[src/rtl/apb_uart_pkg.sv]
// Shared register map, STATUS bit positions and TX state encoding for the APB UART transmitter.
package apb_uart_pkg;

  localparam logic [3:0] REG_TXDATA  = 4'h0;
  localparam logic [3:0] REG_STATUS  = 4'h4;
  localparam logic [3:0] REG_BAUDDIV = 4'h8;

  localparam int STAT_BUSY  = 0;
  localparam int STAT_FULL  = 1;
  localparam int STAT_EMPTY = 2;
  localparam int STAT_COUNT = 8;

  localparam logic [1:0] ST_IDLE  = 2'd0;
  localparam logic [1:0] ST_START = 2'd1;
  localparam logic [1:0] ST_DATA  = 2'd2;
  localparam logic [1:0] ST_STOP  = 2'd3;

  typedef enum logic [1:0] {
    IDLE  = ST_IDLE,
    START = ST_START,
    DATA  = ST_DATA,
    STOP  = ST_STOP
  } tx_state_t;

endpackage

[src/rtl/apb_uart_tx_slave_if.sv]
// APB bus bundle between the interconnect initiator and the UART TX responder.
interface apb_uart_tx_slave_if #(
  parameter int AW = 12,
  parameter int DW = 32
);

  logic [AW-1:0]   paddr;
  logic            pwrite;
  logic            psel;
  logic            penable;
  logic            pready;
  logic [DW-1:0]   pwdata;
  logic [DW/8-1:0] pstrb;
  logic [DW-1:0]   rdata;

  modport master (
    output paddr, pwrite, psel, penable, pwdata, pstrb,
    input  pready, rdata
  );

  modport slave (
    input  paddr, pwrite, psel, penable, pwdata, pstrb,
    output pready, rdata
  );

endinterface

[src/rtl/sync_fifo.sv]
// Single-clock FIFO; push is ignored when full, pop is ignored when empty.
module sync_fifo #(
  parameter int WIDTH = 8,
  parameter int DEPTH = 8,
  localparam int CW  = $clog2(DEPTH + 1),
  localparam int PW  = $clog2(DEPTH)
) (
  input  logic             clk_i,
  input  logic             reset_i,
  input  logic             push,
  input  logic             pop,
  input  logic [WIDTH-1:0] wr_data,
  output logic [WIDTH-1:0] rd_data,
  output logic             full,
  output logic             empty,
  output logic [CW-1:0]    count
);

  logic [WIDTH-1:0] mem [DEPTH];
  logic [PW-1:0]    wr_ptr;
  logic [PW-1:0]    rd_ptr;
  logic             do_push;
  logic             do_pop;

  assign full    = (count == CW'(DEPTH));
  assign empty   = (count == '0);
  assign do_push = push & ~full;
  assign do_pop  = pop & ~empty;
  assign rd_data = mem[rd_ptr];

  // Storage array; contents are don't-care until written.
  always_ff @(posedge clk_i) begin
    if (do_push) mem[wr_ptr] <= wr_data;
  end

  // Pointers wrap naturally because DEPTH is a power of two.
  always_ff @(posedge clk_i or posedge reset_i) begin
    if (reset_i) begin
      wr_ptr <= '0;
      rd_ptr <= '0;
      count  <= '0;
    end else begin
      if (do_push) wr_ptr <= wr_ptr + PW'(1);
      if (do_pop)  rd_ptr <= rd_ptr + PW'(1);
      case ({do_push, do_pop})
        2'b10:   count <= count + CW'(1);
        2'b01:   count <= count - CW'(1);
        default: count <= count;
      endcase
    end
  end

endmodule

[src/rtl/apb_uart_tx_slave.sv]
// APB responder with TX FIFO, programmable baud divider and 8N1 serialiser.
//
// state | meaning
// IDLE  | line high, waiting for a byte in the FIFO
// START | start bit (line low) for one bit time
// DATA  | eight data bits, LSB first
// STOP  | stop bit (line high); chains straight into START if more data is queued
module apb_uart_tx_slave
  import apb_uart_pkg::*;
#(
  parameter int AW           = 12,
  parameter int DW           = 32,
  parameter int FIFO_DEPTH   = 8,
  parameter int BAUD_DIV_RST = 434
) (
  input  logic                clk_i,
  input  logic                reset_i,
  apb_uart_tx_slave_if.slave  s_apb,
  output logic                uart_tx_o,
  output logic                tx_irq_o
);

  localparam int CW = $clog2(FIFO_DEPTH + 1);

  logic [AW-1:0]   paddr;
  logic [DW-1:0]   pwdata;
  logic [DW/8-1:0] pstrb;
  logic [3:0]      offset;
  logic            setup_ph;
  logic            access_ph;
  logic            wr_txdata;
  logic            wr_bauddiv;
  logic            push;
  logic            pop;
  logic            full;
  logic            empty;
  logic [CW-1:0]   count;
  logic [7:0]      fifo_rd;
  logic [15:0]     baud_div;
  logic [15:0]     baud_next;
  logic [15:0]     baud_cnt;
  logic            bit_end;
  tx_state_t       state;
  logic [7:0]      shift;
  logic [2:0]      bit_cnt;
  logic            tx_q;
  logic [DW-1:0]   status_word;
  logic [DW-1:0]   rd_mux;
  logic [DW-1:0]   rdata_q;
  logic            unused_ok;

  assign paddr  = s_apb.paddr;
  assign pwdata = s_apb.pwdata;
  assign pstrb  = s_apb.pstrb;
  assign offset = paddr[3:0];

  assign setup_ph   = s_apb.psel & ~s_apb.penable;
  assign access_ph  = s_apb.psel & s_apb.penable;
  assign wr_txdata  = access_ph & s_apb.pwrite & (offset == REG_TXDATA);
  assign wr_bauddiv = access_ph & s_apb.pwrite & (offset == REG_BAUDDIV);

  // Only a TXDATA write against a full FIFO stalls; full comes from the registered count.
  assign s_apb.pready = ~(wr_txdata & full);
  assign push         = wr_txdata & ~full & pstrb[0];

  assign bit_end = (baud_cnt == 16'd0);
  assign pop     = ~empty & ((state == IDLE) | ((state == STOP) & bit_end));

  assign uart_tx_o   = tx_q;
  assign tx_irq_o    = empty & (state == IDLE);
  assign s_apb.rdata = rdata_q;

  assign unused_ok = ^{paddr[AW-1:4], pwdata[DW-1:16], pstrb[DW/8-1:2]};

  sync_fifo #(
    .WIDTH (8),
    .DEPTH (FIFO_DEPTH)
  ) u_fifo (
    .clk_i   (clk_i),
    .reset_i (reset_i),
    .push    (push),
    .pop     (pop),
    .wr_data (pwdata[7:0]),
    .rd_data (fifo_rd),
    .full    (full),
    .empty   (empty),
    .count   (count)
  );

  // STATUS word assembled from live FIFO/FSM state.
  always_comb begin
    status_word                  = '0;
    status_word[STAT_BUSY]       = (state != IDLE);
    status_word[STAT_FULL]       = full;
    status_word[STAT_EMPTY]      = empty;
    status_word[STAT_COUNT +: CW] = count;
  end

  // Read mux; TXDATA and unmapped offsets read as zero.
  always_comb begin
    rd_mux = '0;
    case (offset)
      REG_STATUS:  rd_mux = status_word;
      REG_BAUDDIV: rd_mux[15:0] = baud_div;
      default:     rd_mux = '0;
    endcase
  end

  // Byte-lane merge of a BAUDDIV write with the current value.
  always_comb begin
    baud_next       = baud_div;
    if (pstrb[0]) baud_next[7:0]  = pwdata[7:0];
    if (pstrb[1]) baud_next[15:8] = pwdata[15:8];
  end

  // Read data is captured in the setup phase so the access phase completes without wait states.
  always_ff @(posedge clk_i or posedge reset_i) begin
    if (reset_i) begin
      rdata_q <= '0;
    end else if (setup_ph) begin
      rdata_q <= s_apb.pwrite ? '0 : rd_mux;
    end
  end

  // BAUDDIV register; a divider of zero would stall the bit timer, so it is clamped to one.
  always_ff @(posedge clk_i or posedge reset_i) begin
    if (reset_i) begin
      baud_div <= 16'(BAUD_DIV_RST);
    end else if (wr_bauddiv) begin
      baud_div <= (baud_next == 16'd0) ? 16'd1 : baud_next;
    end
  end

  // TX FSM; the bit timer reloads from BAUDDIV only at bit boundaries so a new divider never truncates a bit.
  always_ff @(posedge clk_i or posedge reset_i) begin
    if (reset_i) begin
      state    <= IDLE;
      shift    <= 8'h00;
      bit_cnt  <= 3'd0;
      baud_cnt <= 16'd0;
      tx_q     <= 1'b1;
    end else begin
      case (state)
        IDLE: begin
          tx_q <= 1'b1;
          if (!empty) begin
            state    <= START;
            shift    <= fifo_rd;
            baud_cnt <= baud_div - 16'd1;
            tx_q     <= 1'b0;
          end
        end
        START: begin
          if (bit_end) begin
            state    <= DATA;
            tx_q     <= shift[0];
            shift    <= {1'b0, shift[7:1]};
            bit_cnt  <= 3'd0;
            baud_cnt <= baud_div - 16'd1;
          end else begin
            baud_cnt <= baud_cnt - 16'd1;
          end
        end
        DATA: begin
          if (bit_end) begin
            baud_cnt <= baud_div - 16'd1;
            if (bit_cnt == 3'd7) begin
              state <= STOP;
              tx_q  <= 1'b1;
            end else begin
              tx_q    <= shift[0];
              shift   <= {1'b0, shift[7:1]};
              bit_cnt <= bit_cnt + 3'd1;
            end
          end else begin
            baud_cnt <= baud_cnt - 16'd1;
          end
        end
        STOP: begin
          if (bit_end) begin
            if (!empty) begin
              state    <= START;
              shift    <= fifo_rd;
              baud_cnt <= baud_div - 16'd1;
              tx_q     <= 1'b0;
            end else begin
              state <= IDLE;
              tx_q  <= 1'b1;
            end
          end else begin
            baud_cnt <= baud_cnt - 16'd1;
          end
        end
        default: begin
          state <= IDLE;
          tx_q  <= 1'b1;
        end
      endcase
    end
  end

endmodule

[src/flat_wrapper.sv]
// flat-port wrapper written by rule: the top's interface ports become plain ports
module apb_uart_tx_slave_flat import apb_uart_pkg::*;
#(
  parameter int AW           = 12,
  parameter int DW           = 32,
  parameter int FIFO_DEPTH   = 8,
  parameter int BAUD_DIV_RST = 434
)
  (clk_i, reset_i, uart_tx_o, tx_irq_o, s_apb_paddr, s_apb_pwrite, s_apb_psel, s_apb_penable, s_apb_pwdata, s_apb_pstrb, s_apb_pready, s_apb_rdata);
  apb_uart_tx_slave_if #(.AW(AW), .DW(DW)) s_apb_i ();
  input  logic clk_i;
  input  logic reset_i;
  output logic uart_tx_o;
  output logic tx_irq_o;
  input wire logic [$bits(s_apb_i.paddr)-1:0] s_apb_paddr;
  input wire logic [$bits(s_apb_i.pwrite)-1:0] s_apb_pwrite;
  input wire logic [$bits(s_apb_i.psel)-1:0] s_apb_psel;
  input wire logic [$bits(s_apb_i.penable)-1:0] s_apb_penable;
  input wire logic [$bits(s_apb_i.pwdata)-1:0] s_apb_pwdata;
  input wire logic [$bits(s_apb_i.pstrb)-1:0] s_apb_pstrb;
  output wire logic [$bits(s_apb_i.pready)-1:0] s_apb_pready;
  output wire logic [$bits(s_apb_i.rdata)-1:0] s_apb_rdata;
  assign s_apb_i.paddr = s_apb_paddr;
  assign s_apb_i.pwrite = s_apb_pwrite;
  assign s_apb_i.psel = s_apb_psel;
  assign s_apb_i.penable = s_apb_penable;
  assign s_apb_i.pwdata = s_apb_pwdata;
  assign s_apb_i.pstrb = s_apb_pstrb;
  assign s_apb_pready = s_apb_i.pready;
  assign s_apb_rdata = s_apb_i.rdata;
  apb_uart_tx_slave #(.AW(AW), .DW(DW), .FIFO_DEPTH(FIFO_DEPTH), .BAUD_DIV_RST(BAUD_DIV_RST)) u_core (.clk_i(clk_i), .reset_i(reset_i), .s_apb(s_apb_i), .uart_tx_o(uart_tx_o), .tx_irq_o(tx_irq_o));
endmodule
[config.mk]
export PLATFORM = ihp-sg13g2
export DESIGN_NAME = apb_uart_tx_slave_flat
export DESIGN_NICKNAME = d
export VERILOG_FILES = /design/src/rtl/apb_uart_pkg.sv /design/src/rtl/apb_uart_tx_slave_if.sv /design/src/rtl/sync_fifo.sv /design/src/rtl/apb_uart_tx_slave.sv /design/src/flat_wrapper.sv
export SDC_FILE = /design/constraint.sdc
export NUM_CORES = 1
export LEC_CHECK = 0
export BUFFER_PORTS_ARGS = -buffer_cell sg13g2_buf_2
export CAP_MARGIN = 20
export CORE_ASPECT_RATIO = 1.1
export CORE_MARGIN = 25
export CORE_UTILIZATION = 55
export CTS_CLUSTER_DIAMETER = 100
export DETAILED_ROUTE_END_ITERATION = 12
export GPL_TIMING_DRIVEN = 0
export PLACE_DENSITY_LB_ADDON = 0.25
export REMOVE_ABC_BUFFERS = 1
export SYNTH_ARGS = -nofsm -noshare
export SYNTH_HDL_FRONTEND = slang
export SYNTH_HIERARCHICAL = 1
export SYNTH_SLANG_ARGS = --single-unit
[constraint.sdc]
create_clock -name clk_i -period 1.7 [get_ports clk_i]
set_input_delay 0.17 -clock clk_i [delete_from_list [all_inputs] [get_ports clk_i]]
set_output_delay 0.17 -clock clk_i [all_outputs]
set_load 0.03 [all_outputs]
---- After elaboration in Yosys (flattened, before gate mapping) ----
Memory sizes are Yosys's and may differ from the RTL's.
Cells that the tools add are included.
cells by class
  $add $sub $neg .......................... 7
  eq/ne operators ......................... 15
  muxes and demuxes ....................... 35
  bitwise gates (word level) .............. 18
  reductions and logical operators ........ 13
operators with widths
  kind                                                                     number
  16-bit two-way mux                                                       5
  8-bit two-way mux                                                        7
  16-bit one-hot mux with 3 select lines                                   1
  16-bit logical NOT                                                       2
  16-bit one-hot mux with 2 select lines                                   1
  8-bit one-hot mux with 4 select lines                                    1
  16-bit by 1-bit subtractor with 16-bit output, second input constant     2
  1-bit AND                                                                13
  2-bit two-way mux                                                        5
  3-bit by 1-bit adder with 3-bit output, second input constant            3
  3-bit two-way mux                                                        3
  4-bit equality test, second input constant                               2
  4-bit logical NOT                                                        2
  1-bit two-way mux                                                        8
  2-bit by 1-bit inequality test with 1-bit output, second input constant  4
  2-bit one-hot mux with 4 select lines                                    1
  4-bit one-hot mux with 2 select lines                                    1
  4-bit AND reduction                                                      2
  2-bit equality test, second input constant                               3
  3-bit one-hot mux with 2 select lines                                    1
  2-bit nonzero test                                                       3
  5-bit AND reduction                                                      1
  4-bit by 1-bit adder with 4-bit output, second input constant            1
  2-bit by 1-bit equality test with 1-bit output, second input constant    2
  other kinds (10)                                                         14
storage, ports and cells
  flip-flop bits (word level) ............. 88
  memory bits (writable) .................. 64
  output and inout port bits .............. 35
  logic and storage cells ................. 99
  memories kept ........................... 1
memory list
  name               depth  bits a word  rd ports  clocked after memory_dff  wr ports  RTL line         RTL
  u_core.u_fifo.mem  8      8            1         0                         1         sync_fifo.sv:19  logic [WIDTH-1:0] mem [DEPTH];

---- Depth between registers and ports, before layout ----
Gate-level depths: netlist of run 1.
  word-level depth ........................ 8
  gate-level depth with buffers ........... 10
  depth with buffers taken out ............ 9

---- Cells and area by module ----
Netlist of run 1, hierarchy kept.
modules (own cells, without submodules)
  module             times used  cells an instance  area an instance (um^2)
  apb_uart_tx_slave  1           437                6,843.2
  sync_fifo          1           232                6,254.2

---- Least setup slack after synthesis of run 1 ----
OpenSTA, ideal clock, no wires.
  path kind ............................... in2reg
  from .................................... in s_apb_pwrite
  to ...................................... mem u_core.u_fifo.mem[2][0]
  setup time .............................. 0.122 ns
  arrival ................................. 1.444 ns
  required time ........................... 1.578 ns
  setup slack ............................. 0.133 ns
  stages .................................. 7
  path buffers ............................ 1
  path through ............................ nor2b_1 -> nand4_1 -> nor4_1 -> buf_8 -> nand2_1 -> nor4_2 -> mux2_1
between the ends
  cells in the longest elaborated chain, start to end .. 7
ends and longest elaborated chain
  element                                  RTL line                 RTL
  start, declared                          flat_wrapper.sv:16       input wire logic [$bits(s_apb_i.pwrite)-1:0] s_apb_pwrite;
  1-bit AND (2 in a row)                   apb_uart_tx_slave.sv:59  assign wr_txdata = access_ph & s_apb.pwrite & (offset == REG_TXDATA);
  1-bit AND (2 in a row)                   apb_uart_tx_slave.sv:64  assign push = wr_txdata & ~full & pstrb[0];
  named net u_core.push                    apb_uart_tx_slave.sv:33  logic push;
  1-bit AND                                sync_fifo.sv:27          assign do_push = push & ~full;
  1-bit two-way mux                        sync_fifo.sv:33          if (do_push) mem[wr_ptr] <= wr_data;
  1-bit two-way mux (implied by the code)  sync_fifo.sv:33
  end, declared                            sync_fifo.sv:19
The timed path passes the listed nets, and every way through them passes these cells.

---- Worst setup path in the final report of run 1 ----
  from .................................... reg u_core.baud_cnt[10]
  to ...................................... reg u_core.u_fifo.count[2]
between the ends
  cells in the longest elaborated chain, start to end .. 7
  elaborated cells between the ends (all ways) .. 9
  those cells by class .................... eq/ne (2); mux (1); bitwise (4); reduce/logical (2)
ends and longest elaborated chain
  element                                                                                RTL line                  RTL
  start, declared                                                                        apb_uart_tx_slave.sv:41   logic [15:0] baud_cnt;
  start signal, assigned                                                                 apb_uart_tx_slave.sv:149  baud_cnt <= baud_div - 16'd1;
  start signal, assigned                                                                 apb_uart_tx_slave.sv:159  baud_cnt <= baud_div - 16'd1;
  start signal, assigned                                                                 apb_uart_tx_slave.sv:161  baud_cnt <= baud_cnt - 16'd1;
  16-bit logical NOT (*)                                                                 apb_uart_tx_slave.sv:66   assign bit_end = (baud_cnt == 16'd0);
  1-bit AND (*)                                                                          apb_uart_tx_slave.sv:67   assign pop = ~empty & ((state == IDLE) | ((state == STOP) & bit_end));
  1-bit bitwise OR (*)                                                                   apb_uart_tx_slave.sv:67
  1-bit AND (*)                                                                          apb_uart_tx_slave.sv:67
  named net u_core.pop                                                                   apb_uart_tx_slave.sv:34   logic pop;
  1-bit AND (*)                                                                          sync_fifo.sv:28           assign do_pop = pop & ~empty;
  2-bit by 1-bit equality test with 1-bit output or 2-bit equality test (tied branches)  sync_fifo.sv:45           case ({do_push, do_pop})
  4-bit one-hot mux with 2 select lines or 2-bit nonzero test (tied branches)            --
  end signal, assigned                                                                   sync_fifo.sv:46           2'b10: count <= count + CW'(1);
  end signal, assigned                                                                   sync_fifo.sv:47           2'b01: count <= count - CW'(1);
  end signal, assigned                                                                   sync_fifo.sv:48           default: count <= count;
  end, declared                                                                          sync_fifo.sv:16           output logic [CW-1:0] count
The timed path passes the listed nets; every way through them passes the cells marked *.
A chain may end at the register's enable or synchronous reset.

==> reports/metrics.csv, run 1 <==
metric,value,unit
status,"finished, violations left",
violated checks,fanout limit,
port bufs,45,
initial antenna violation count,0,
clock latency on the worst-skew pair,0.37,ns
DR vias,5862,
slew of the pin with the lowest slew margin,0.434,ns
Seq cells post-synth,136,
final hold slack,0.0261,ns
Syn-to-layout area delta,23.2,%
crit share post-route,0.999,
Setup crit end kind,register,
LEAKAGE,571,nW
Clock Skew,0.0123,ns
Final ANT Viol Nets,0,
maxcap violations,0,
Metal3 Track Usage GR,0.123,
CP startpoint kind,register,
setup TNS,0,ns
die width,197,µm
core area,23200,µm²
TritonCTS clock tree,done,
Final setup viols,0,
Initial Utilization,0.564,
largest net degree at the start of global routing,17,
Slew HR,0.827,
# DRC,0,
Tapcell Cnt,0,
Tot Pwr,9.01,mW
Crit Path Class,register to register,
Syn Area/Cell,19.6,µm²
Crit Path Max Fanout,5,
Final nets,930,
Peak supply drop,0.00558,V
Worst path max stage delay,0.25,ns
CP endpoint,u_core/u_fifo/count[2],
Mapped Cells,669,
RSZ-0062 raised after global routing,true,
synth warn,5,
clock-pin slew on the worst setup and hold paths,0.02,ns
CP max stage cell,nor4_2,
total grt overflow,0,
Die Ht,212,µm
cells along the critical path,or3_1 -> nor4_2 -> nand4_1 -> a21oi_2 -> nand3b_1 -> nor2_2 -> or3_2 -> and2_1,
pwr/cell area,558,nW/µm²
Period minus WS final,1.70,ns
1st-iter DRT viols,546,
reg-to-reg startpoint,u_core/baud_cnt[10],
Critical Path AT,1.95,ns
Worst Setup SP,u_core/baud_cnt[10],
Clock Path Buffers,3,
dpl hpwl,19500,µm
cell family with most CP delay,simple AND/OR/NAND/NOR gates,
via/cell ratio,6.64,
mapped cell area,13100,µm²
ant diodes,0,
crit path buf inv count,0,
max-fanout violation count,1,
Fmax,0.589,GHz
sequential area share after synthesis,0.509,
clock root buffer,buf_8,
final WL,27100,µm
Hold Crit Class,input pin to register,
CTS Buf Count,49,
H-Tree Level Count,5,
critical path required time,1.95,ns
fin. max-slew vios,0,
total track usage,0.0861,
grt peak-use layer,Metal2,
Metal2 global-route usage,0.232,
FF-to-FF End,u_core/u_fifo/count[2],
row count,42,
Sink Count,136,
first-pass GRT wire length,41500,µm
boundary pin count,88,
Final Util,0.694,
die area,41800,µm²
routed length per instance,30.7,µm
Critical Path Stages,8,
Routability Congestion,0.524,
cell depth of the worst flop-to-flop path,8,
vias in the first global route,5989,
ratio of cells with drive above 1 in the final layout,0.177,
R2R Setup Slk,0.002,ns
Metal4 Resource Use GR,0.00286,
post-synthesis cell type count,38,
drt first pass iters,5,
"Hold Vio Cnt, Final",0,
## worst min-delay path by stage
stage / startpoint / end / slack (ns) / cells after the start
3_5_place_dp: u_core/s_apb.rdata[9] / u_core/s_apb.rdata[9] / 0.28 / 2
6_report: s_apb_pwdata[11] / u_core/baud_div[11] / 0.03 / 2
4_1_cts: s_apb_pwdata[2] / u_core/u_fifo/mem[3][2] / 0.002 / 2
5_1_grt: s_apb_pwdata[3] / u_core/u_fifo/mem[4][3] / 0.01 / 2
2_1_floorplan: s_apb_pwdata[7] / u_core/baud_div[7] / 0.24 / 1
3_3_place_gp: u_core/s_apb.rdata[8] / u_core/s_apb.rdata[8] / 0.28 / 2
## what timing repair did
item	4_1_cts	5_1_grt
setup buffers	15	10
endpoints found under the setup margin	90	49
endpoints found under the hold margin	10	2
gates resized for setup	24	28
pin swaps	8	10
hold buffers	10	1
## per-layer routing
layer   vias up  wire length, µm  part of all wire
Metal5        -               33            0.0012
Metal4        6             1280             0.047
Metal3      240            10800              0.40
Metal2     2767            15100              0.55
Metal1     2849                -                 -
## placed cells by master, fill, tap and decap left out, types with 7 or more instances in the layout
cell type,netlist,layout
inv_1,26,33
mux2_1,99,99
nor2_1,34,31
o21ai_1,45,45
buf_8,3,41
xor2_1,9,9
buf_16,0,16
dfrbpq_2,0,9
tielo,1,16
nand4_1,8,8
a21oi_1,32,29
mux4_1,16,16
a22oi_1,20,20
xnor2_1,20,20
buf_2,16,53
nand3_1,20,20
nand2_1,35,32
a221oi_1,7,7
nor4_1,13,11
nor3_1,11,11
nand2b_1,14,13
dlygate4sd3_1,0,11
tiehi,1,64
buf_1,36,60
nand3b_1,8,8
and2_1,10,9
nor2b_1,11,10
dfrbpq_1,136,127
## layout make-up
type | instances | area, µm²
multi-input cells | 445 | 5800
fillers | 996 | 7110
clock inverters | 8 | 43.5
flip-flops and latches | 136 | 6680
inverters | 27 | 154
tie cells | 80 | 581
clock buffers | 49 | 1500
repair buffers | 138 | 1370
## registers in the layout, indices dropped and copies added (netlist names)
name / cells
u_core/u_fifo/mem: 64
u_core/baud_cnt: 16
u_core/baud_div: 16
u_core/s_apb.rdata: 16
u_core/shift: 8
u_core/u_fifo/count: 4
u_core/bit_cnt: 3
u_core/u_fifo/rd_ptr: 3
u_core/u_fifo/wr_ptr: 3
u_core/state: 2
u_core/uart_tx_o: 1
## per-stage QoR
| step | area [µm²] | instances | setup WS, ns |
|---|---|---|---|
| after floorplan | 13100 | 688 | -0.214 |
| after global placement | 13500 | 733 | -0.752 |
| after detailed placement | 14000 | 791 | -0.618 |
| after CTS | 15900 | 873 | 0.00161 |
| after global routing | 16100 | 883 | -0.0833 |
| final | 16100 | 883 | 0.00200 |
## power breakdown
part	switching, mW	total [mW]	internal [mW]
combinational	0.251	0.440	0.189
clock	1.17	3.97	2.80
sequential	0.107	4.60	4.49
## cell usage after synthesis, drive strengths merged
library cell	instances	area share
a21o	4	0.0039
a21oi	33	0.023
a221oi	7	0.0078
a22oi	20	0.017
and2	10	0.0069
and3	5	0.0048
buf	59	0.041
dfrbpq	136	0.51
inv	27	0.012
mux2	99	0.14
mux4	16	0.047
nand2	38	0.022
nand2b	14	0.0097
nand3	20	0.014
nand3b	8	0.0078
nand4	8	0.0066
nor2	35	0.020
nor2b	11	0.0076
nor3	15	0.013
nor4	17	0.017
o21ai	45	0.031
or2	4	0.0028
or3	3	0.0030
or4	4	0.0044
tiehi	1	0.00055
tielo	1	0.00055
xnor2	20	0.022
xor2	9	0.010
## cell families after synthesis
kind of cell / Yosys count / synth area share
simple gates: 192 / 0.139
flops: 136 / 0.509
mux: 115 / 0.184
compound gates: 109 / 0.0826
buf+inv: 86 / 0.0525
xor+xnor: 29 / 0.0321
other cells: 2 / 0.00111
No activity file was read; power rests on OpenSTA's default activity.
==> inputs of run 2 (changes only) <==
--- a/config.mk
+++ b/config.mk
@@ -5,6 +5,7 @@
 export SDC_FILE = /design/constraint.sdc
 export NUM_CORES = 1
 export LEC_CHECK = 0
+export ABC_AREA = 1
 export BUFFER_PORTS_ARGS = -buffer_cell sg13g2_buf_2
 export CAP_MARGIN = 20
 export CORE_ASPECT_RATIO = 1.1
==> run 2 against run 1 <==
  * The run ends with fanout limit, setup timing unresolved
  * Count of clock-buffer cells in the layout did not move
  * Worst setup slack got worse by 0.51 ns
  * Die area increased by 0.59%
  * Sequential share of layout area shrank 2.2 points
  * Clock skew shrank 0.0036 ns
  * Via count grew 23%
  * Global-route usage up 0.83 points
  * Hold slack worse by 0.019 ns
  * Non-clock buffer count is 59 higher
  * Sequential power increased by 0.9%
  * Critical endpoint unchanged
  * Largest cell class unchanged
==> reports/metrics.csv, run 2 <==
metric,value,unit,change
Syn Area/Cell,14.7,µm²,was 19.6 µm²
Clock Skew,0.00867,ns,was 0.0123 ns
placed instance area,14200,µm²,was 14000 µm²
Reg with most FFs,u_core/u_fifo/mem,,unchanged
via/cell ratio,6.11,,was 6.64
fin. max-slew vios,0,,unchanged
fill count,1050,,was 996
cells along the critical path,inv_1 -> nand4_1 -> nor3_2 -> nand4_1 -> nor3_2 -> buf_2 -> nand3_1 -> buf_4 -> nand2_2 -> buf_8 -> nand2_2 -> nor2_2 -> nor2b_2 -> nand3_1 -> buf_1 -> nand2_1 -> nand2_2 -> xnor2_1,,was or3_1 -> nor4_2 -> nand4_1 -> a21oi_2 -> nand3b_1 -> nor2_2 -> or3_2 -> and2_1
dpl hpwl,20300,µm,was 19500 µm
pwr/cell area,558,nW/µm²,about the same
total track usage,0.0944,,was 0.0861
largest net degree at the start of global routing,17,,unchanged
LEAKAGE,523,nW,was 571 nW
post-synth top area cell,dfrbpq_1,,unchanged
Fmax,0.453,GHz,was 0.589 GHz
Tot Pwr,9.49,mW,was 9.01 mW
top-count cell post-synth,nand2_1,,was dfrbpq_1
Period minus WS final,2.21,ns,was 1.70 ns
H-Tree Level Count,5,,unchanged
Routability Congestion,0.509,,was 0.524
Hold Crit Class,input pin to register,,unchanged
clock-pin slew on the worst setup and hold paths,0.03,ns,was 0.02 ns
sequential share of power,0.489,,was 0.511
Worst path max stage delay,0.21,ns,was 0.25 ns
vias in the first global route,6933,,was 5989
core area,23300,µm²,was 23200 µm²
most frequent CP cell,nand2_2,,
Tapcell Cnt,0,,unchanged
TritonCTS clock tree,done,,unchanged
Multi-input gate area,5620,µm²,was 5800 µm²
drt first pass iters,5,,unchanged
first-pass GRT wire length,45700,µm,was 41500 µm
die width,198,µm,was 197 µm
ratio of cells with drive above 1 in the final layout,0.172,,was 0.177
Internal Dissipation,7.65,mW,was 7.48 mW
max-fanout violation count,1,,unchanged
Comb power frac,0.087,,was 0.049
# DRC,0,,unchanged
Final nets,1225,,was 930
Syn-to-layout area delta,28.9,%,was 23.2%
row count,42,,unchanged
mapped cell area,13200,µm²,was 13100 µm²
sequential area share after synthesis,0.505,,was 0.509
Clock Path Buffers,3,,unchanged
Sink Count,136,,unchanged
"commonest non-fill, non-tap cell in the layout",nand2_1,,was dfrbpq_1
Crit Path Max Fanout,3,,was 5
clock root buffer,buf_8,,unchanged
Slew HR,0.886,,was 0.827
crit share post-route,1.30,,was 0.999
Post-synth top cells,"nand2_1 (169), o21ai_1 (137), dfrbpq_1 (136), inv_1 (96), nor2_1 (62)",,"was dfrbpq_1 (136), mux2_1 (99), o21ai_1 (45), buf_1 (36), nand2_1 (35)"
initial antenna violation count,0,,unchanged
clock latency on the worst-skew pair,0.37,ns,about the same
DR vias,7199,,was 5862
RSZ-0062 raised after global routing,true,,unchanged
ant diodes,0,,unchanged
Crit Path Class,register to register,,unchanged
synth top area cells,"dfrbpq_1 (50%), o21ai_1 (9.4%), nand2_1 (9.3%)",,"was dfrbpq_1 (51%), mux2_1 (14%), mux4_1 (4.7%)"
synth warn,5,,unchanged
slew of the pin with the lowest slew margin,0.286,ns,was 0.434 ns
Largest register FFs,64,,unchanged
"Design Area, Final",17000,µm²,was 16100 µm²
post-synth top area share,0.505,,was 0.509
critical path required time,1.95,ns,about the same
maxcap violations,0,,unchanged
Critical Path AT,2.46,ns,was 1.95 ns
Peak supply drop,0.00737,V,was 0.00558 V
Final WS setup,-0.505,ns,was 0.00200 ns
post-synthesis cell type count,32,,was 38
CTS Buf Count,49,,unchanged
"Hold Vio Cnt, Final",0,,unchanged
die area,42000,µm²,was 41800 µm²
1st-iter DRT viols,512,,was 546
port bufs,45,,unchanged
final WL,29900,µm,was 27100 µm
Seq cells post-synth,136,,unchanged
most frequent cells in the layout,"nand2_1 (152), o21ai_1 (137), dfrbpq_1 (130)",,"was dfrbpq_1 (127), mux2_1 (99), tiehi (64)"
Setup crit end kind,register,,unchanged
Mapped Cells,900,,was 669
Final ANT Viol Nets,0,,unchanged
Final setup viols,37,,was 0
Psw,1.84,mW,was 1.53 mW
violated checks,"fanout limit, setup timing",,was fanout limit
Initial Utilization,0.566,,was 0.564
boundary pin count,88,,unchanged
Die Ht,212,µm,about the same
status,"finished, violations left",,unchanged
ys flop type,dfrbpq_1,,unchanged
Sw Share,0.194,,was 0.170
Reg area,6670,µm²,was 6680 µm²
CP startpoint kind,register,,unchanged
total grt overflow,0,,unchanged
Clk network pwr share,0.424,,was 0.441
CP max stage cell,nand4_1,,was nor4_2
routed length per instance,25.4,µm,was 30.7 µm
run 2: cell count changes after synthesis, sizes merged, moves of 21 or more:
cell	delta
mux2	-98
nor2	+30
a21oi	+23
nand2	+140
nand3	+21
o21ai	+92
inv	+71
run 2: cell families after synthesis:
logic type	count (synthesis)	share of synthesized area
XOR/XNOR	24	0.0264
multiplexers	1	0.00137
AND/OR/NAND/NOR	363	0.228
AO/OA/AOI/OAI	222	0.160
buffers and inverters	152	0.0785
other	2	0.00110
flip-flops	136	0.505
run 2: metal layers:
metal	vias to the layer above	wire, µm	track usage
Metal5	-	21	0
Metal4	5	2120	0.00918
Metal3	296	11900	0.134
Metal2	3360	15800	0.249
Metal1	3538	-	-
run 2: final timing paths:
check,end,depth (start not counted),start,slack (ns)
max,u_core/u_fifo/count[2],18,u_core/baud_cnt[2],-0.51
min,u_core/u_fifo/mem[4][5],3,s_apb_pwdata[5],0.007
max reg2reg,u_core/u_fifo/count[2],18,u_core/baud_cnt[2],-0.51
min reg2reg,u_core/s_apb.rdata[9],2,u_core/s_apb.rdata[9],0.29
max in group asynchronous,u_core/baud_cnt[4],6,reset_i,0.73
min in group asynchronous,u_core/u_fifo/wr_ptr[2],2,reset_i,0.06
run 2: critical path, delay by kind of cell, from the launching register on:
family / cells / cell delay (ns)
and+or+nand+nor: 12 / 1.33
xor gates and xnor gates: 1 / 0.09
DFF: 1 / 0.19
buffers and inverters: 5 / 0.46
run 2: area by class of cell:
cell class | count | share of cell area
Clock buffer | 49 | 0.0884
Tie cell | 80 | 0.0341
Timing Repair Buffer | 197 | 0.119
Clock inverter | 8 | 0.00256
Multi-Input combinational cell | 610 | 0.331
Inverter | 98 | 0.0334
Sequential cell | 136 | 0.392
run 2: metrics by stage:
| step | hold slack (ns) | cells | setup TNS, ns | setup WS [ns] | utilization |
|---|---|---|---|---|---|
| CTS | 0.00202 | 1189 | -10.83 | -0.468 | 0.717 |
| finish | 0.00710 | 1178 | -9.72 | -0.505 | 0.729 |
| detailed placement | 0.280 | 1037 | -38.71 | -1.40 | 0.608 |
| floorplan | 0.263 | 924 | -10.54 | -0.737 | - |
| global placement | 0.276 | 969 | -63.07 | -1.59 | 0.587 |
| global route | 0.0146 | 1178 | -15.28 | -0.716 | 0.729 |
run 2: power by group through the flow:
| stage | Sequential, mW | Combinational [mW] | Clock, mW |
|---|---|---|---|
| global placement | 4.66 | 0.673 | 0 |
| finish | 4.64 | 0.824 | 4.03 |
| global route | 4.65 | 0.906 | 4.20 |
| detailed placement | 4.66 | 0.710 | 0 |
| floorplan | 4.63 | 0.535 | 0 |
| CTS | 4.63 | 0.755 | 4.02 |
run 2: timing repair:
action                                 4_1_cts  5_1_grt
pin swaps                                   22       38
hold buffers                                 3        0
setup buffers                              139       35
gates resized for setup                     60       73
setup endpoints to repair                   67       74
endpoints found under the hold margin        3        0
==> inputs of run 3 (changes only) <==
--- a/config.mk
+++ b/config.mk
@@ -11,10 +11,12 @@
 export CORE_ASPECT_RATIO = 1.1
 export CORE_MARGIN = 25
 export CORE_UTILIZATION = 55
+export CTS_BUF_LIST = sg13g2_buf_4 sg13g2_buf_8 sg13g2_buf_16
 export CTS_CLUSTER_DIAMETER = 100
 export DETAILED_ROUTE_END_ITERATION = 12
 export GPL_TIMING_DRIVEN = 0
 export PLACE_DENSITY_LB_ADDON = 0.25
+export RECOVER_POWER = 25
 export REMOVE_ABC_BUFFERS = 1
 export SYNTH_ARGS = -nofsm -noshare
 export SYNTH_HDL_FRONTEND = slang
==> run 3 against run 2 <==
  * The run still ends with fanout limit, setup timing unresolved
  * Hold slack gained 0.0020 ns
  * Global-route usage is the same
  * Count of clock-buffer cells in the layout did not move
  * Cell area hardly changed
  * Sequential power about the same
  * Fmax is 0.34% lower
  * Die area is the same
  * Clock skew shrank 0.00056 ns
==> reports/metrics.csv, run 3 (synthesized netlist as in run 2, its figures left out) <==
metric,value,unit,change
status,"finished, violations left",,unchanged
violated checks,"fanout limit, setup timing",,unchanged
critical path required time,1.95,ns,about the same
slew of the pin with the lowest slew margin,0.273,ns,was 0.286 ns
Metal2 WL,15700,µm,was 15800 µm
Final nets,1225,,unchanged
"commonest non-fill, non-tap cell in the layout",nand2_1,,unchanged
Hold Crit Class,input pin to register,,unchanged
first-pass GRT wire length,45700,µm,unchanged
"Design Area, Final",17000,µm²,about the same
total track usage,0.0944,,unchanged
row count,42,,unchanged
clock-pin slew on the worst setup and hold paths,0.03,ns,about the same
Initial Utilization,0.566,,unchanged
routed length per instance,25.3,µm,was 25.4 µm
port bufs,45,,unchanged
sequential share of power,0.489,,about the same
Final ANT Viol Nets,0,,unchanged
"Hold Vio Cnt, Final",0,,unchanged
Final WS setup,-0.513,ns,was -0.505 ns
reg-to-reg startpoint,u_core/baud_cnt[2],,unchanged
Sw Share,0.193,,was 0.194
LEAKAGE,524,nW,was 523 nW
via/cell ratio,6.08,,was 6.11
Final Util,0.729,,about the same
cell depth of the worst flop-to-flop path,18,,unchanged
Clock Skew,0.00812,ns,was 0.00867 ns
total grt overflow,0,,unchanged
1st-iter DRT viols,509,,was 512
Die Ht,212,µm,unchanged
initial antenna violation count,0,,unchanged
HP Start,s_apb_pwdata[5],,unchanged
boundary pin count,88,,unchanged
Reg with most FFs,u_core/u_fifo/mem,,unchanged
Clock Path Buffers,3,,unchanged
RSZ-0062 raised after global routing,true,,unchanged
largest net degree at the start of global routing,17,,unchanged
Peak supply drop,0.00738,V,was 0.00737 V
final WL,29800,µm,was 29900 µm
Sink Count,136,,unchanged
Comb power frac,0.087,,about the same
Syn-to-layout area delta,28.8,%,was 28.9%
clock root buffer,buf_8,,unchanged
placed instance area,14200,µm²,unchanged
Period minus WS final,2.21,ns,about the same
DR vias,7161,,was 7199
Worst Setup SP,u_core/baud_cnt[2],,unchanged
Routability Congestion,0.509,,unchanged
Largest register FFs,64,,unchanged
# DRC,0,,unchanged
vias in the first global route,6933,,unchanged
most frequent cells in the layout,"nand2_1 (152), o21ai_1 (137), dfrbpq_1 (130)",,unchanged
Setup crit end kind,register,,unchanged
core area,23300,µm²,unchanged
CTS Buf Count,49,,unchanged
Hold Path Stages,3,,unchanged
pwr/cell area,557,nW/µm²,was 558 nW/µm²
fin. max-slew vios,0,,unchanged
max-fanout violation count,1,,unchanged
WL Metal4,2230,µm,was 2120 µm
Crit Path Class,register to register,,unchanged
Clk network pwr share,0.424,,about the same
crit share post-route,1.30,,about the same
Internal Dissipation,7.65,mW,about the same
"worst slack, placed",-1.40,ns,unchanged
H-Tree Level Count,5,,unchanged
die width,198,µm,unchanged
dpl hpwl,20300,µm,unchanged
ant diodes,0,,unchanged
TritonCTS clock tree,done,,unchanged
ratio of cells with drive above 1 in the final layout,0.171,,was 0.172
clock latency on the worst-skew pair,0.37,ns,about the same
Tapcell Cnt,0,,unchanged
die area,42000,µm²,unchanged
Fmax,0.452,GHz,was 0.453 GHz
drt first pass iters,5,,unchanged
Critical Path AT,2.47,ns,was 2.46 ns
maxcap violations,0,,unchanged
CP startpoint kind,register,,unchanged
Crit Path Max Fanout,3,,unchanged
top routing layer in use,Metal5,,unchanged
wire length on Metal3,11900,µm,about the same
Psw,1.83,mW,was 1.84 mW
Final setup viols,37,,unchanged
Slew HR,0.891,,was 0.886
[run 3: cell types whose count changed in the layout (fill, tap and decap cells not counted)]
cell   delta
buf_2     -2
buf_1     +2
[run 3: routing by layer]
layer,GRT usage,up-vias
Metal2,0.249,3307
Metal3,0.134,314
Metal1,-,3536
Metal4,0.00918,4
Metal5,0,-
[run 3: path summary, 6_finish.rpt]
check / endpoint / slack (ns)
worst min-delay path: u_core/u_fifo/mem[4][5] / 0.009
worst max-delay path: u_core/u_fifo/count[2] / -0.51
max in group asynchronous: u_core/baud_cnt[4] / 0.72
worst min register to register: u_core/shift[4] / 0.29
min in group asynchronous: u_core/u_fifo/wr_ptr[2] / 0.07
worst max register to register: u_core/u_fifo/count[2] / -0.51
[run 3: what timing repair did]
action / CTS / global route
endpoints found under the hold margin: 3 / 0
setup buffers: 139 / 35
pin swaps: 22 / 38
hold buffers: 3 / 0
setup endpoints to repair: 67 / 74
gates resized for setup: 60 / 73
[run 3: through the flow]
step	std cells	hold WS [ns]	total power, mW	TNS, ns
6_report	1178	0.00909	9.48	-9.76
5_1_grt	1178	0.0146	9.76	-15.28
4_1_cts	1189	0.00202	9.41	-10.83
3_5_place_dp	1037	0.280	5.37	-38.71
3_3_place_gp	969	0.276	5.33	-63.07
2_1_floorplan	924	0.263	5.17	-10.54
[run 3: critical path, stage by stage (launching register included)]
cell and delay [ns]:
dfrbpq_2 0.19, inv_1 0.06, nand4_1 0.18, nor3_2 0.14, nand4_1 0.21, nor3_2 0.14
buf_2 0.12, nand3_1 0.10, buf_4 0.11, nand2_2 0.04, buf_8 0.08, nand2_2 0.07
nor2_2 0.10, nor2b_2 0.17, nand3_1 0.11, buf_1 0.09, nand2_1 0.04, nand2_2 0.05
xnor2_1 0.09
[run 3: area by class of cell]
class / instances / area [µm²]
Sequential cell: 136 / 6670
Fill cell: 1050 / 6310
Multi-Input combinational cell: 610 / 5620
Timing Repair Buffer: 197 / 2010
Clock buffer: 49 / 1500
Tie cell: 80 / 581
Inverter: 98 / 568
Clock inverter: 8 / 43.5
[run 3: power by group through the flow]
| stage | clock network (mW) | registers [mW] | logic (mW) |
|---|---|---|---|
| detailed placement | 0 | 4.66 | 0.710 |
| CTS | 4.02 | 4.63 | 0.755 |
| global placement | 0 | 4.66 | 0.673 |
| finish | 4.02 | 4.64 | 0.822 |
| floorplan | 0 | 4.63 | 0.535 |
| global route | 4.20 | 4.65 | 0.906 |
